### config.mk
export PLATFORM = ihp-sg13g2
export DESIGN_NAME = axis_adc_decimator
export DESIGN_NICKNAME = d
export VERILOG_FILES = /design/src/rtl/axis_adc_decimator.sv
export SDC_FILE = /design/constraint.sdc
export NUM_CORES = 1
export LEC_CHECK = 0
export ABC_AREA = 1
export BUFFER_PORTS_ARGS = -buffer_cell sg13g2_buf_2
export CORE_MARGIN = 17
export CORE_UTILIZATION = 60
export CTS_CLUSTER_SIZE = 6
export DETAILED_ROUTE_END_ITERATION = 8
export GPL_ROUTABILITY_DRIVEN = 0
export GPL_TIMING_DRIVEN = 0
export PLACE_DENSITY = 0.84
export SLEW_MARGIN = 25
export SYNTH_ARGS = -nofsm -noshare
export SYNTH_HDL_FRONTEND = slang
export SYNTH_SLANG_ARGS = --single-unit
export TNS_END_PERCENT = 100
### constraint.sdc
create_clock -name aclk -period 3.77 [get_ports aclk]
set_input_delay 0 -clock aclk [delete_from_list [all_inputs] [get_ports aclk]]
set_output_delay 0 -clock aclk [all_outputs]
set_load 0.02 [all_outputs]
### src/rtl/axis_adc_decimator.sv
// axis_adc_decimator
//   Decimates a two-channel ADC sample stream. The block adds up cfg_ratio
//   consecutive sample pairs for each channel. It applies an arithmetic right
//   shift to each sum, saturates the result to the sample width, and emits one
//   packed {chB, chA} word on an AXI-Stream master with a one-deep output
//   register.
//
//   Optional build macro: AXIS_ADC_DECIMATOR_ROUND_EN
//     When defined, 2^(cfg_shift-1) is added to each sum before the shift
//     (round-half-up). When undefined, the shift truncates toward -inf.
//
//   Parameters
//     AXIS_TDATA_WIDTH  sample / output field width (two's complement)
//     CNTR_WIDTH        decimation ratio and counter width
//     ACC_WIDTH         accumulator width, >= AXIS_TDATA_WIDTH + CNTR_WIDTH
//
//   Ports
//     aclk, areset                   clock, synchronous active-high reset
//     cfg_ratio                      samples per output, 0 disables the block
//     cfg_shift                      right shift applied at frame end
//     s00_axis_tvalid/tdata          channel A input (no tready)
//     s01_axis_tvalid/tdata          channel B input (no tready)
//     m_axis_tvalid/tready/tdata     result stream {chB, chA}
//     sts_overrun                    sticky: an unconsumed result was overwritten

// Per-channel accumulate / shift / saturate datapath.
module axis_adc_decimator_lane #(
    parameter int DW        = 16,
    parameter int ACC_WIDTH = 32
) (
    input  logic                 aclk,
    input  logic                 areset,
    input  logic                 clr,
    input  logic                 acc_en,
    input  logic                 frame_end,
    input  logic [4:0]           shift,
    input  logic [DW-1:0]        sample,
    output logic [DW-1:0]        result
);
    localparam logic signed [ACC_WIDTH:0] SAT_MAX = {{(ACC_WIDTH-DW+2){1'b0}}, {(DW-1){1'b1}}};
    localparam logic signed [ACC_WIDTH:0] SAT_MIN = {{(ACC_WIDTH-DW+2){1'b1}}, {(DW-1){1'b0}}};

    logic signed [ACC_WIDTH-1:0] acc;
    logic signed [ACC_WIDTH-1:0] smp_ext;
    logic signed [ACC_WIDTH-1:0] sum;
    logic signed [ACC_WIDTH:0]   sum_r;
    logic signed [ACC_WIDTH:0]   shr;

    assign smp_ext = {{(ACC_WIDTH-DW){sample[DW-1]}}, sample};
    assign sum     = acc + smp_ext;

    // One guard bit: the rounding bias can push a near-full-scale sum past
    // the accumulator range.
`ifdef AXIS_ADC_DECIMATOR_ROUND_EN
    logic signed [ACC_WIDTH:0] bias;
    assign bias  = (shift == 5'd0) ? '0 : ((ACC_WIDTH+1)'(1) << (shift - 5'd1));
    assign sum_r = {sum[ACC_WIDTH-1], sum} + bias;
`else
    assign sum_r = {sum[ACC_WIDTH-1], sum};
`endif

    assign shr = sum_r >>> shift;

    always_comb begin
        result = shr[DW-1:0];
        if (shr > SAT_MAX)
            result = SAT_MAX[DW-1:0];
        else if (shr < SAT_MIN)
            result = SAT_MIN[DW-1:0];
    end

    always_ff @(posedge aclk) begin
        if (areset || clr || frame_end)
            acc <= '0;
        else if (acc_en)
            acc <= sum;
    end
endmodule

module axis_adc_decimator #(
    parameter int AXIS_TDATA_WIDTH = 16,
    parameter int CNTR_WIDTH       = 16,
    parameter int ACC_WIDTH        = 32
) (
    input  logic                          aclk,
    input  logic                          areset,
    input  logic [CNTR_WIDTH-1:0]         cfg_ratio,
    input  logic [4:0]                    cfg_shift,
    input  logic                          s00_axis_tvalid,
    input  logic [AXIS_TDATA_WIDTH-1:0]   s00_axis_tdata,
    input  logic                          s01_axis_tvalid,
    input  logic [AXIS_TDATA_WIDTH-1:0]   s01_axis_tdata,
    input  logic                          m_axis_tready,
    output logic                          m_axis_tvalid,
    output logic [2*AXIS_TDATA_WIDTH-1:0] m_axis_tdata,
    output logic                          sts_overrun
);
    localparam int NUM_CH = 2;
    localparam int DW     = AXIS_TDATA_WIDTH;

    typedef enum logic {IDLE, ACCUM} state_t;

    state_t                       state, state_nxt;
    logic [CNTR_WIDTH-1:0]        cnt;
    logic [CNTR_WIDTH-1:0]        ratio_reg;
    logic                         accept;
    logic                         clr;
    logic                         acc_en;
    logic                         frame_end;
    logic [NUM_CH-1:0][DW-1:0]    smp_pk;
    logic [NUM_CH-1:0][DW-1:0]    res_pk;

    assign accept = s00_axis_tvalid & s01_axis_tvalid;
    assign smp_pk = {s01_axis_tdata, s00_axis_tdata};

    always_ff @(posedge aclk) begin
        if (areset)
            state <= IDLE;
        else
            state <= state_nxt;
    end

    always_comb begin
        state_nxt = state;
        clr       = 1'b0;
        acc_en    = 1'b0;
        frame_end = 1'b0;
        case (state)
            IDLE: begin
                clr = 1'b1;
                if (cfg_ratio != '0)
                    state_nxt = ACCUM;
            end
            ACCUM: begin
                if (accept) begin
                    if (cnt == ratio_reg - CNTR_WIDTH'(1)) begin
                        frame_end = 1'b1;
                        // ratio re-latches here; zero parks the block
                        if (cfg_ratio == '0)
                            state_nxt = IDLE;
                    end else begin
                        acc_en = 1'b1;
                    end
                end
            end
            default: state_nxt = IDLE;
        endcase
    end

    // ratio_reg only follows cfg_ratio at frame boundaries (and on leaving IDLE)
    always_ff @(posedge aclk) begin
        if (areset) begin
            cnt       <= '0;
            ratio_reg <= '0;
        end else if (state == IDLE) begin
            cnt <= '0;
            if (cfg_ratio != '0)
                ratio_reg <= cfg_ratio;
        end else if (frame_end) begin
            cnt       <= '0;
            ratio_reg <= cfg_ratio;
        end else if (acc_en) begin
            cnt <= cnt + CNTR_WIDTH'(1);
        end
    end

    for (genvar c = 0; c < NUM_CH; c++) begin : g_lane
        axis_adc_decimator_lane #(
            .DW        (DW),
            .ACC_WIDTH (ACC_WIDTH)
        ) u_lane (
            .aclk      (aclk),
            .areset    (areset),
            .clr       (clr),
            .acc_en    (acc_en),
            .frame_end (frame_end),
            .shift     (cfg_shift),
            .sample    (smp_pk[c]),
            .result    (res_pk[c])
        );
    end

    // One-deep output register: the freshest result always wins, and
    // overwriting a stalled beat is flagged as an overrun.
    always_ff @(posedge aclk) begin
        if (areset) begin
            m_axis_tvalid <= 1'b0;
            m_axis_tdata  <= '0;
            sts_overrun   <= 1'b0;
        end else if (frame_end) begin
            m_axis_tvalid <= 1'b1;
            m_axis_tdata  <= res_pk;
            if (m_axis_tvalid && !m_axis_tready)
                sts_overrun <= 1'b1;
        end else if (m_axis_tvalid && m_axis_tready) begin
            m_axis_tvalid <= 1'b0;
        end
    end
endmodule

==> results, run 1 <==
- The worst hold path passes through 6 cells.
- The cell that appears most often on the critical path is nand2_2.
- After detailed routing, the number of remaining DRC violations is 0.
- For this run, the register share of the synthesized area comes to 26.30%.
- The total clock buffers created by CTS is 49.
- For the pin with the worst max-slew slack, the measured transition is 0.3031 ns.
- The number of nets in the layout is 2509.
- The clock tree from TritonCTS is done.
- Across all layers, the routed design uses 14870 vias.
- The number of instances in the synthesized netlist is 2042.
- In the global route stage, overall resource usage came out at 13.76%.
- The number of antenna diodes in the final layout is 0.
- Sorting the synthesized cells by area gives the leading types as dfrbpq_1, nand2_1, a21oi_1.
- Clock-pin slew was measured on the worst setup and hold paths at 0.02 ns.
- For this configuration, the core starts out at a cell density of 61.72%.
- The number of antenna violations at the first check in global routing is 0.
- The count of endpoints failing hold in the final timing report is 0.
- Across the run, the number of max-cap violations was 0.
- The source of the worst hold timing path is cfg_shift[4].
- For this run, the number of standard cells in the final layout without fillers is 2452.
- Global routing finished with a remaining overflow of 0.
- The cell type with the largest total area after synthesis is dfrbpq_1.
- For the worst-skew pair, the clock arrives at the later sink with an insertion delay of 0.37 ns.
- The flip-flop and latch count after synthesis is 131.
- The clock passes through at most 3 buffers.
- The area inside the core boundary is 39530 um^2.
- After layout, the design draws a total of 0.004627 W.
- The detailed router finished its first iteration with 1357 violations.
- The cell count after placement is 2363.
- STA classifies the critical path startpoint as a flop.
- Entering global routing, the biggest net connects 17 pins.
- The checks that failed: max-fanout violations.
- The routed length per placed instance is 23.70 um.
- For this run, the number of Yosys warnings is 1.
- The worst-case IR drop observed on VDD is 0.01008 V.
- The run finished, with violations left.
- Setup violations remaining at the end of the flow were counted as 0.
- The number of iterations in the first detailed-routing pass is 5.
- The post-synthesis to final-layout area growth is 18.60%.
- The flip-flop cell with the highest count after synthesis is dfrbpq_1.
- The die covers 55530 um^2.
- The number of I/O pins is 92.
- The first global-routing pass estimated 91.87 mm of wire.
- The worst hold path belongs to the class primary input to flop.
- The slowest cell on the critical path is dfrbpq_2.
- The total number of tap cells is 0.
- The final period demand of the worst path is 3.625 ns.
- The register ranked first by flip-flop count is g_lane.u_lane.acc.
- The critical path start-end classification is flop to flop.
- Once placement finished, the instance area stood at 26880 um^2.
- The largest registers in the layout are g_lane.u_lane.acc x64, m_axis_tdata x32.
- In this run the number of H-tree levels came out at 5.
- The via-per-instance ratio is 6.062.
- The filler cells instantiated in the layout total 1887.
- After routing the design area is 28940 um^2.
- The tree built by TritonCTS fans out to 131 sinks.
- In this design, the largest share of critical-path delay is due to simple AND/OR/NAND/NOR gates.
- The top achievable clock speed is 275.9 MHz.
- The headroom to the max-slew limit is 87.91%.
- The number of global-route vias before repair came to 14090.
- The static leakage power is 870.0 nW.
- In this run, distinct cell masters in the synthesized netlist total 40.
- The register with the most flip-flops in the layout has 64 of them.
- Once detail routing completed, the nets flagged for antenna violations numbered 0.
- The worst hold endpoint is m_axis_tdata[20].
- The worst register-to-register path begins at g_lane[0].u_lane.acc[1].
- The total length of routed wires is 58.12 mm.
- Of the cells placed in the final design, the portion with a size suffix greater than 1 is 17.29%.
- The endpoint class of the critical path is a flop.
- The master cell of the clock root buffer is buf_8.
- The number of placement rows is 52.
- The data arrival time of the worst path is 3.87 ns.
- The length in cells of the worst reg-to-reg path is 46.
- In this run the register-to-register setup slack is 0.15 ns.
- In this run the worst path has a maximum fanout of 8.
- The die is 235.7 um tall.
- The delay of the slowest critical-path stage is 0.19 ns.
- After synthesis, the largest area contributor takes up 26.30% of total cell area.
- The final number of max-transition violations is 0.
- The floorplan die width is 235.7 um.
- A synthesized cell averages 11.95 um^2.
- The synthesized cell area is 24400 um^2.
- The endpoint identified for the worst register-to-register timing path is m_axis_tdata[13].
- In the finished design, the share of the clock period the worst path needs comes to 96.15%.
- The critical path buffer and inverter count is 8.
- Clock skew on the completed layout was measured at 0.01005 ns.
- The required time at the endpoint of the critical path is 4.02 ns.
- The power density over the cells is 159.9 nW/um^2.
- The count of port buffers added during placement is 83.
- The number of max-fanout violations in the final report came to 1.
- Detailed placement ended at an HPWL of 46.56 mm.
cell families (layout without fill, tap and decap cells):
kind of cell,Yosys count,count (layout),share of synthesized area [%]
and+or+nand+nor,939,939,32.44
xor gates and xnor gates,119,119,7.080
other,1,131,0.02975
muxes,13,13,0.9742
DFF,131,131,26.30
AOI/OAI and AO/OA,468,468,18.26
buffers and inverters,371,651,14.92
area by class of cell:
class | instances | area (um^2) | area share [%]
repair buffers | 228 | 2025 | 6.998
clock inverters | 3 | 16.33 | 0.05643
tie cells | 131 | 950.7 | 3.286
flip-flops and latches | 131 | 6419 | 22.18
inverters | 216 | 1243 | 4.295
multi-input cells | 1539 | 14380 | 49.69
plain buffers | 155 | 2399 | 8.289
clock buffers | 49 | 1504 | 5.198
worst reg2reg max path: cells and delay by family, from the launching register on:
| family | cells | stage delay [ns] |
|---|---|---|
| flip-flops | 1 | 0.19 |
| buffers and inverters | 8 | 0.60 |
| XOR/XNOR | 2 | 0.27 |
| AO/OA/AOI/OAI | 2 | 0.26 |
| AND/OR/NAND/NOR | 34 | 2.17 |
power breakdown:
group	switching (W)	total, W	internal (W)
clock network	0.000563	0.00182	0.00126
logic	0.000546	0.000879	0.000333
registers	0.0000107	0.00193	0.00191
placed cells by master, fill, tap and decap left out, types with 2 or more instances in the layout:
cell type,instances
inv_2,15
nor2b_1,31
a21oi_2,20
inv_4,2
buf_4,13
or2_1,2
nor2_2,36
nand2b_2,5
and2_1,21
o21ai_1,200
a22oi_1,8
a221oi_1,8
inv_1,201
nor2b_2,12
mux2_1,12
nand4_1,6
buf_1,188
nor3_1,36
nand3_1,117
dlygate4sd3_1,20
buf_2,115
nor4_1,6
a21oi_1,216
nand2b_1,30
xnor2_1,71
tiehi,131
xor2_1,48
nand2_2,104
a21o_1,16
buf_8,62
nor2_1,217
dfrbpq_1,130
nand2_1,310
buf_16,34
metal layers:
layer / routed length, um / track usage [%] / part of all wire [%] / up-vias
Metal5: 181 / 0.06287 / 0.31 / -
Metal1: - / - / - / 7321
Metal4: 4928 / 0.6258 / 8.5 / 19
Metal3: 24840 / 21.43 / 43 / 819
Metal2: 28160 / 34.26 / 48 / 6706
Yosys cell counts, types with 32 or more instances:
| cell | n |
|---|---|
| a21oi_1 | 219 |
| nor2_2 | 34 |
| inv_1 | 199 |
| xor2_1 | 48 |
| nor2_1 | 219 |
| xnor2_1 | 71 |
| nor3_1 | 36 |
| buf_1 | 78 |
| nand2_1 | 312 |
| dfrbpq_1 | 131 |
| nand2_2 | 102 |
| nand3_1 | 117 |
| o21ai_1 | 200 |
| nor2b_1 | 32 |
how the worst max path moves through the flow:
stage / slack (ns) / cells past startpoint / start / to
after floorplan: 0.88 / 42 / g_lane[0].u_lane.acc[1] / m_axis_tdata[10]
after global placement: 0.35 / 39 / g_lane[0].u_lane.acc[1] / m_axis_tdata[8]
after detailed placement: -0.04 / 43 / g_lane[0].u_lane.acc[1] / m_axis_tdata[8]
after CTS: 0.03 / 40 / g_lane[0].u_lane.acc[1] / m_axis_tdata[11]
after global routing: -0.03 / 43 / g_lane[0].u_lane.acc[1] / m_axis_tdata[13]
final: 0.15 / 46 / g_lane[0].u_lane.acc[1] / m_axis_tdata[13]
stage by stage:
| step | setup slack [ns] | TNS [ns] | hold slack, ns | util, % |
|---|---|---|---|---|
| after floorplan | 0.8778 | 0 | 0.1389 | - |
| after global placement | 0.3450 | 0 | 0.1962 | 66.01 |
| after detailed placement | -0.04500 | -0.3004 | 0.1986 | 67.99 |
| after CTS | 0.03184 | 0 | 0.02012 | 72.71 |
| after global routing | -0.02727 | -0.1945 | 0.02975 | 73.20 |
| final | 0.1451 | 0 | 0.03314 | 73.20 |
what timing repair did:
item | CTS | global route
hold buffers | 20 | 0
gates resized for setup | 2 | 25
hold endpoints to repair | 27 | 0
pin swaps | 1 | 16
setup buffers | 1 | 16
setup endpoints to repair | 18 | 84
Power figures use the tool's default switching activity.
==> run 2, diff against run 1 <==
--- a/config.mk
+++ b/config.mk
@@ -7,13 +7,14 @@
 export LEC_CHECK = 0
 export ABC_AREA = 1
 export BUFFER_PORTS_ARGS = -buffer_cell sg13g2_buf_2
+export CORE_ASPECT_RATIO = 0.7
 export CORE_MARGIN = 17
 export CORE_UTILIZATION = 60
 export CTS_CLUSTER_SIZE = 6
 export DETAILED_ROUTE_END_ITERATION = 8
 export GPL_ROUTABILITY_DRIVEN = 0
 export GPL_TIMING_DRIVEN = 0
-export PLACE_DENSITY = 0.84
+export PLACE_DENSITY = 0.76
 export SLEW_MARGIN = 25
 export SYNTH_ARGS = -nofsm -noshare
 export SYNTH_HDL_FRONTEND = slang
==> run 2 against run 1 <==
Effect of this change: the run still ends with max-fanout violations unresolved; sequential power barely moved; clock power barely moved; final area rose by 2.3%; combinational power rose by 4.4%; total power rose by 1.3%; setup slack got worse by 0.069 ns; clock skew rose by 0.0061 ns.
==> results, run 2 (synthesis results as in run 1) <==
- The run finished, with violations left.
- The final reports fail on max-fanout violations.
- In the layout the commonest cells are nand2_1, buf_1, nor2_1.
- The Metal3 wire length is 28.96 mm.
- Of all nets on the critical path, the largest fanout is 8.
- In this run, flip-flops and latches consume 41.1% of the power.
- The critical path start-end classification is flop to flop.
- The count of port buffers added during placement is 83.
- The number of max-fanout violations in the final report is 1.
- Entering global routing, the biggest net connects 17 pins.
- Summed over all layers, the global routing overflow is 0.
- The wire-length estimate of the detail-placed layout is 47.99 mm.
- During tapcell insertion the tool placed 0 well taps.
- The post-synthesis to final-layout area growth is 21.29%.
- Timing analysis after detailed placement gives a worst setup slack of -0.04655 ns.
- The first global-routing pass estimated 92.16 mm of wire.
- The die is 202.7 um tall.
- Buffers inserted during clock tree synthesis total 49.
- The internal portion of total power is 0.003524 W.
- In the final routing, the length of wire on Metal2 measures 28.41 mm.
- Detailed routing placed a total of 3.694 mm of wire on Metal4.
- The critical path's most frequent cell is nand2_2.
- For the worst setup path, the data required time is 4.01 ns.
- The total routing resource utilization after global routing is 13.83%.
- The slowest cell on the critical path is dfrbpq_2.
- The number of fill cells in the layout is 1929.
- The net switching power of the design is 0.001164 W.
- The master cell of the clock root buffer is buf_8.
- The top achievable clock speed is 270.7 MHz.
- TritonCTS built the clock tree.
- The count of nets left with antenna violations once routing finished came out at 0.
- The sequential cells in the finished layout cover a total of 6421 um^2.
- The post-route setup TNS is 0 ns.
- The worst vdd rail ir drop is 0.003226 V.
- Of the cells placed in the final design, the portion with a size suffix greater than 1 is 18.32%.
- The fraction of the core area covered by cells at the end of the flow is 73.99%.
- The number of I/O pins is 92.
- The diode insertion count for antenna repair is 0.
- The worst path meets setup with 0.07626 ns of slack.
- The count of final setup violators is 0.
- The combinational power share is 19.6%.
- The min-delay analysis places its worst path in the category primary input to flop.
- The ratio of final minimum period to clock period is 97.98%.
- At the worst endpoint, the arrival time is 3.94 ns.
- The power density over the cells is 158.4 nW/um^2.
- The cell count after placement is 2363.
- Detailed routing inserted a total of 14770 vias.
- The startpoint type of the worst setup path is a flop.
- STA classifies the critical path endpoint as a flop.
- The floorplan die width is 275.0 um.
- At the end of the flow, the number of nets in the layout was 2568.
- The DRC violation count after routing is 0.
- Net switching is 24.83% of the power.
- More flip-flops sit in one register than any other, and that register is g_lane.u_lane.acc.
- Counting every sink on the clock net gives 131.
- The number of flip-flops under the largest register name is 64.
- Summing all multi-input logic gate instances after layout gives 14490 um^2.
- After clock tree synthesis, the clock-pin slew on the worst setup and hold paths is 0.03 ns.
- The number of global-route vias before repair is 14150.
- At the later pin of the worst-skew pair, clock insertion delay measures 0.38 ns.
- The number of iterations in the first detailed-routing pass is 5.
- The starting density of the core is 61.00%.
- The final standard cell area without fillers is 29590 um^2.
- In this run the core area contains 44 standard-cell rows.
- The delay of the slowest critical-path stage is 0.20 ns.
- The most frequent standard cell in the layout excluding fill and tap cells is nand2_1.
- In the final layout, the registers with the most flip-flops are g_lane.u_lane.acc x64, m_axis_tdata x32.
- The count of endpoints failing hold in the final timing report is 0.
- The number of antenna violations at the first check in global routing came to 0.
- For this run, the number of standard cells in the final layout without fillers is 2511.
- The H-tree was split into 5 levels.
- The routed design has 61.58 mm of wire.
- The via-per-instance ratio is 5.883.
- The final number of max-transition violations was 0.
- For this block, the initial DRC count from the detailed router was 962.
- Summing all placed instances gives a cell area of 26880 um^2.
- After detailed routing, the average wire length per cell comes to 24.53 um.
- The clock arrives with 0.01612 ns of skew.
- The headroom to the max-slew limit is 87.08%.
- After floorplanning, the core was sized to cover 40000 um^2.
- The die covers 55750 um^2.
- The tool flagged a number of max-cap violations equal to 0.
- The static leakage power is 858.7 nW.
- The maximum count of clock buffers along a single path is 3.
- The final period demand of the worst path is 3.694 ns.
- The pin slew with the least headroom to its limit is 0.3240 ns.
- Setup repair after global routing could not meet its margin everywhere.
- The clock share of power is 39.4%.
## run 2: metrics by stage
step                power, W  hold WS [ns]
floorplan           0.002541        0.1389
global placement    0.002722        0.2001
detailed placement  0.002765        0.2035
CTS                 0.004619       0.01821
global route        0.004839       0.01715
finish              0.004689       0.03492
## run 2: worst max-delay path: cells and delay by family, from the launching register on
family                 cells  cell delay [ns]
AO/OA/AOI/OAI              5             0.66
flip-flops                 1             0.20
XOR/XNOR                   1             0.15
AND/OR/NAND/NOR           29             1.90
buffers and inverters      9             0.66
## run 2: cell type report
type	count	area share, %
buffer	155	8.136
clock buffer	49	5.083
clock inverter	3	0.05518
inverter	216	4.200
multi-input combinational	1539	48.96
sequential	131	21.70
tie	131	3.213
timing repair buffer	287	8.651
## run 2: power by group through the flow
stage	logic [W]	clock network [W]	registers, W
4_1_cts	0.000846	0.00185	0.00192
3_5_place_dp	0.000825	0	0.00194
6_report	0.000918	0.00185	0.00193
3_3_place_gp	0.000783	0	0.00194
5_1_grt	0.000991	0.00192	0.00193
2_1_floorplan	0.000603	0	0.00194
## run 2: path summary, 6_finish.rpt
kind                                              start                to  slack (ns)  cells past startpoint
worst max-delay path            g_lane[0].u_lane.acc[1]   m_axis_tdata[9]        0.08                     44
worst min-delay path                       cfg_shift[4]  m_axis_tdata[23]        0.03                      6
worst max register to register  g_lane[0].u_lane.acc[1]   m_axis_tdata[9]        0.08                     44
worst min register to register              sts_overrun       sts_overrun        0.30                      2
## run 2: what timing repair did
| item | in CTS | in global routing |
|---|---|---|
| pin swaps | 1 | 41 |
| setup endpoints to repair | 19 | 83 |
| hold buffers | 22 | 0 |
| endpoints found under the hold margin | 27 | 0 |
| resized for setup | 2 | 67 |
| setup buffers | 2 | 74 |
## run 2: per-layer routing
metal | share of wire, % | global-route usage, % | vias up
Metal1 | - | - | 7443
Metal2 | 46 | 31.29 | 6637
Metal3 | 47 | 23.97 | 659
Metal4 | 6.0 | 0.5442 | 33
Metal5 | 0.84 | 0.2632 | -
==> run 3, diff against run 2 <==
--- a/config.mk
+++ b/config.mk
@@ -10,11 +10,12 @@
 export CORE_ASPECT_RATIO = 0.7
 export CORE_MARGIN = 17
 export CORE_UTILIZATION = 60
+export CTS_BUF_LIST = sg13g2_buf_16
 export CTS_CLUSTER_SIZE = 6
 export DETAILED_ROUTE_END_ITERATION = 8
 export GPL_ROUTABILITY_DRIVEN = 0
 export GPL_TIMING_DRIVEN = 0
-export PLACE_DENSITY = 0.76
+export PLACE_DENSITY = 0.79
 export SLEW_MARGIN = 25
 export SYNTH_ARGS = -nofsm -noshare
 export SYNTH_HDL_FRONTEND = slang
==> run 3 against run 2 <==
Effect of this change: highest routed layer unchanged; sequential power hardly changed; sequential share of layout area decreased by 0.25 points; register-to-register slack improved by 0.11 ns; the run still ends with max-fanout violations unresolved.
==> results, run 3 (synthesis results as in run 1) <==
- The analysis attributes to cell leakage a power of 850.8 nW.
- The critical path's most frequent cell is nand2_2.
- Based on the critical path, the design can be clocked at up to 279.2 MHz.
- The endpoint class of the critical path is a flop.
- The master cell of the clock root buffer is buf_16.
- The number of placement rows is 44.
- The routed layout has 14830 vias.
- The count of nets left with antenna violations once routing finished came out at 0.
- The power density over the cells is 180.1 nW/um^2.
- Dividing the detail-routed via count by the number of cells gives 6.001.
- The clock tree from TritonCTS is done.
- The wire-length estimate of the detail-placed layout is 47.94 mm.
- The total length of routed wires is 61.40 mm.
- The number of global-route vias before repair came to 14350.
- Dividing the detail-routed wire length by the instance count gives 24.85 um.
- The total area inside the core boundary comes to 40000 um^2.
- The first global-routing pass estimated 94.56 mm of wire.
- The worst vdd rail ir drop is 0.003308 V.
- The number of antenna violations at the first check in global routing is 0.
- The data arrival time of the worst path is 3.75 ns.
- The diode insertion count for antenna repair is 0.
- In the final layout, the registers with the most flip-flops are g_lane.u_lane.acc x64, m_axis_tdata x32.
- The worst hold-check path type is primary input to flop.
- The count of endpoints failing hold in the final timing report came to 0.
- The number of I/O pins is 92.
- In the layout the commonest cells are nand2_1, a21oi_1, nor2_1.
- From synthesis to final layout, the design area changed by 22.76%.
- The pin slew with the least headroom to its limit is 0.3218 ns.
- The starting density of the core is 61.00%.
- Data on the critical path is required at its endpoint by 3.94 ns.
- The count of port buffers added during placement is 83.
- The fraction of the core area covered by cells at the end of the flow is 74.89%.
- In this run the worst path has a maximum fanout of 4.
- Clock latency on the worst-skew pair, taken at its later pin, is 0.29 ns.
- The number of max-fanout violations in the final report is 1.
- The run finished, with violations left.
- The clock network accounts for 47.5% of the total power.
- The switching part of the total power is 23.26%.
- The number of flip-flops under the largest register name is 64.
- For this floorplan the total number of well-tap instances is 0.
- The slowest cell on the critical path is o21ai_1.
- The startpoint type of the worst setup path is a flop.
- The reported max-cap violation count is 0.
- In this design, the stage delay of the slowest critical-path cell is 0.20 ns.
- The total clock buffers created by CTS is 49.
- Setup repair after global routing could not meet its margin everywhere.
- The final reports fail on max-fanout violations.
- The number of iterations in the first detailed-routing pass is 5.
- Cells with a size suffix above 1 make up 18.41% of the layout.
- The maximum count of clock buffers along a single path is 3.
- The internal portion of the total power is 0.004138 W.
- For the final routed database, the setup TNS stands at 0 ns.
- In the routed design, unresolved DRC markers number 0.
- The final period demand of the worst path is 3.581 ns.
- The number of levels the H-tree was split into is 5.
- Measured along the x axis, the die boundary spans 275.0 um.
- The number of sinks handled by clock tree synthesis is 131.
- In this run the power spent charging and discharging nets is 0.001255 W.
- Headroom to the max-slew limit came out at 87.16%.
- The final number of max-transition violations is 0.
- The combinational power share is 16.7%.
- The clock-pin slew on the worst setup and hold paths is 0.02 ns.
- Entering global routing, the biggest net connects 17 pins.
- At the end of the flow, the number of nets in the layout was 2528.
- Overall power consumption after layout is estimated at 0.005394 W.
- Summed over all layers, the global routing overflow is 0.
- For the final database, setup skew stands at 0.01265 ns.
- Measured along the y axis, the die boundary spans 202.7 um.
- The register share of total power is 35.8%.
- The most frequent standard cell in the layout excluding fill and tap cells is nand2_1.
- The detailed router's first-iteration violation count is 987.
- The area enclosed by the die boundary is 55750 um^2.
- For this run, the total global-route usage over all layers was measured as 14.15%.
- The count of final setup violators is 0.
- The critical path in this run is classified as flop to flop.
- The register ranked first by flip-flop count is g_lane.u_lane.acc.
- The ratio of final minimum period to clock period is 94.99%.
==> run 3: cell count changes in the layout (fill, tap and decap cells not counted), moves of 2 or more <==
cell	change
nor2_2	+2
buf_1	-31
a21oi_2	-5
nand2_2	+2
nand2_1	-2
dlygate4sd3_1	-4
nor2_1	-2
buf_4	+2
a21oi_1	+5
buf_8	-32
buf_2	-7
buf_16	+32
==> run 3: stage by stage <==
stage | cell area (um^2) | std cells | hold WS [ns] | worst slack [ns]
2_1_floorplan | 25340 | 2172 | 0.1389 | 0.8778
3_3_place_gp | 26090 | 2255 | 0.1978 | 0.3438
3_5_place_dp | 26880 | 2363 | 0.2069 | -0.006367
4_1_cts | 29440 | 2434 | 0.01053 | 0.02926
5_1_grt | 29950 | 2471 | 0.02959 | -0.1207
6_report | 29950 | 2471 | 0.03751 | 0.1888
==> run 3: layer usage <==
layer   track usage [%]  wire, um  vias up
Metal3            24.31     28580      757
Metal4           0.5364      4156       41
Metal5           0.2570       651        -
Metal2            32.32     28020     6673
Metal1                -         -     7357
==> run 3: path summary, 6_finish.rpt <==
| check | startpoint | to | slack [ns] | depth (start not counted) |
|---|---|---|---|---|
| worst max-delay path | g_lane[0].u_lane.acc[1] | m_axis_tdata[1] | 0.19 | 40 |
| worst min-delay path | s00_axis_tdata[0] | g_lane[0].u_lane.acc[0] | 0.04 | 4 |
| worst max register to register | g_lane[0].u_lane.acc[1] | m_axis_tdata[1] | 0.19 | 40 |
| worst min register to register | sts_overrun | sts_overrun | 0.30 | 2 |
==> run 3: power by group through the flow <==
stage                     combinational (W)  sequential [W]  clock (W)
final                              0.000901         0.00193    0.00256
after global routing               0.000973         0.00193    0.00264
after CTS                          0.000847         0.00193    0.00257
after detailed placement           0.000824         0.00194          0
after global placement             0.000780         0.00194          0
after floorplan                    0.000603         0.00194          0
==> run 3: critical path: cells and delay by family, from the launching register on <==
| family | cells | cell delay, ns |
|---|---|---|
| buffers and inverters | 5 | 0.42 |
| XOR/XNOR | 2 | 0.31 |
| flip-flops | 1 | 0.19 |
| AND/OR/NAND/NOR | 30 | 2.10 |
| AO/OA/AOI/OAI | 3 | 0.42 |
==> run 3: timing repair <==
item	CTS	global route
hold buffers	18	0
setup buffers	1	38
endpoints found under the hold margin	22	0
gates resized for setup	4	62
setup endpoints to repair	48	94
pin swaps	1	40
gates cloned	0	0
==> run 3: cell type report <==
cell class | instances | area (um^2)
multi-input cells | 1539 | 14470
fillers | 1915 | 10040
flip-flops and latches | 131 | 6423
plain buffers | 155 | 2408
clock buffers | 49 | 2223
repair buffers | 247 | 2214
inverters | 216 | 1245
tie cells | 131 | 950.7
clock inverters | 3 | 16.33
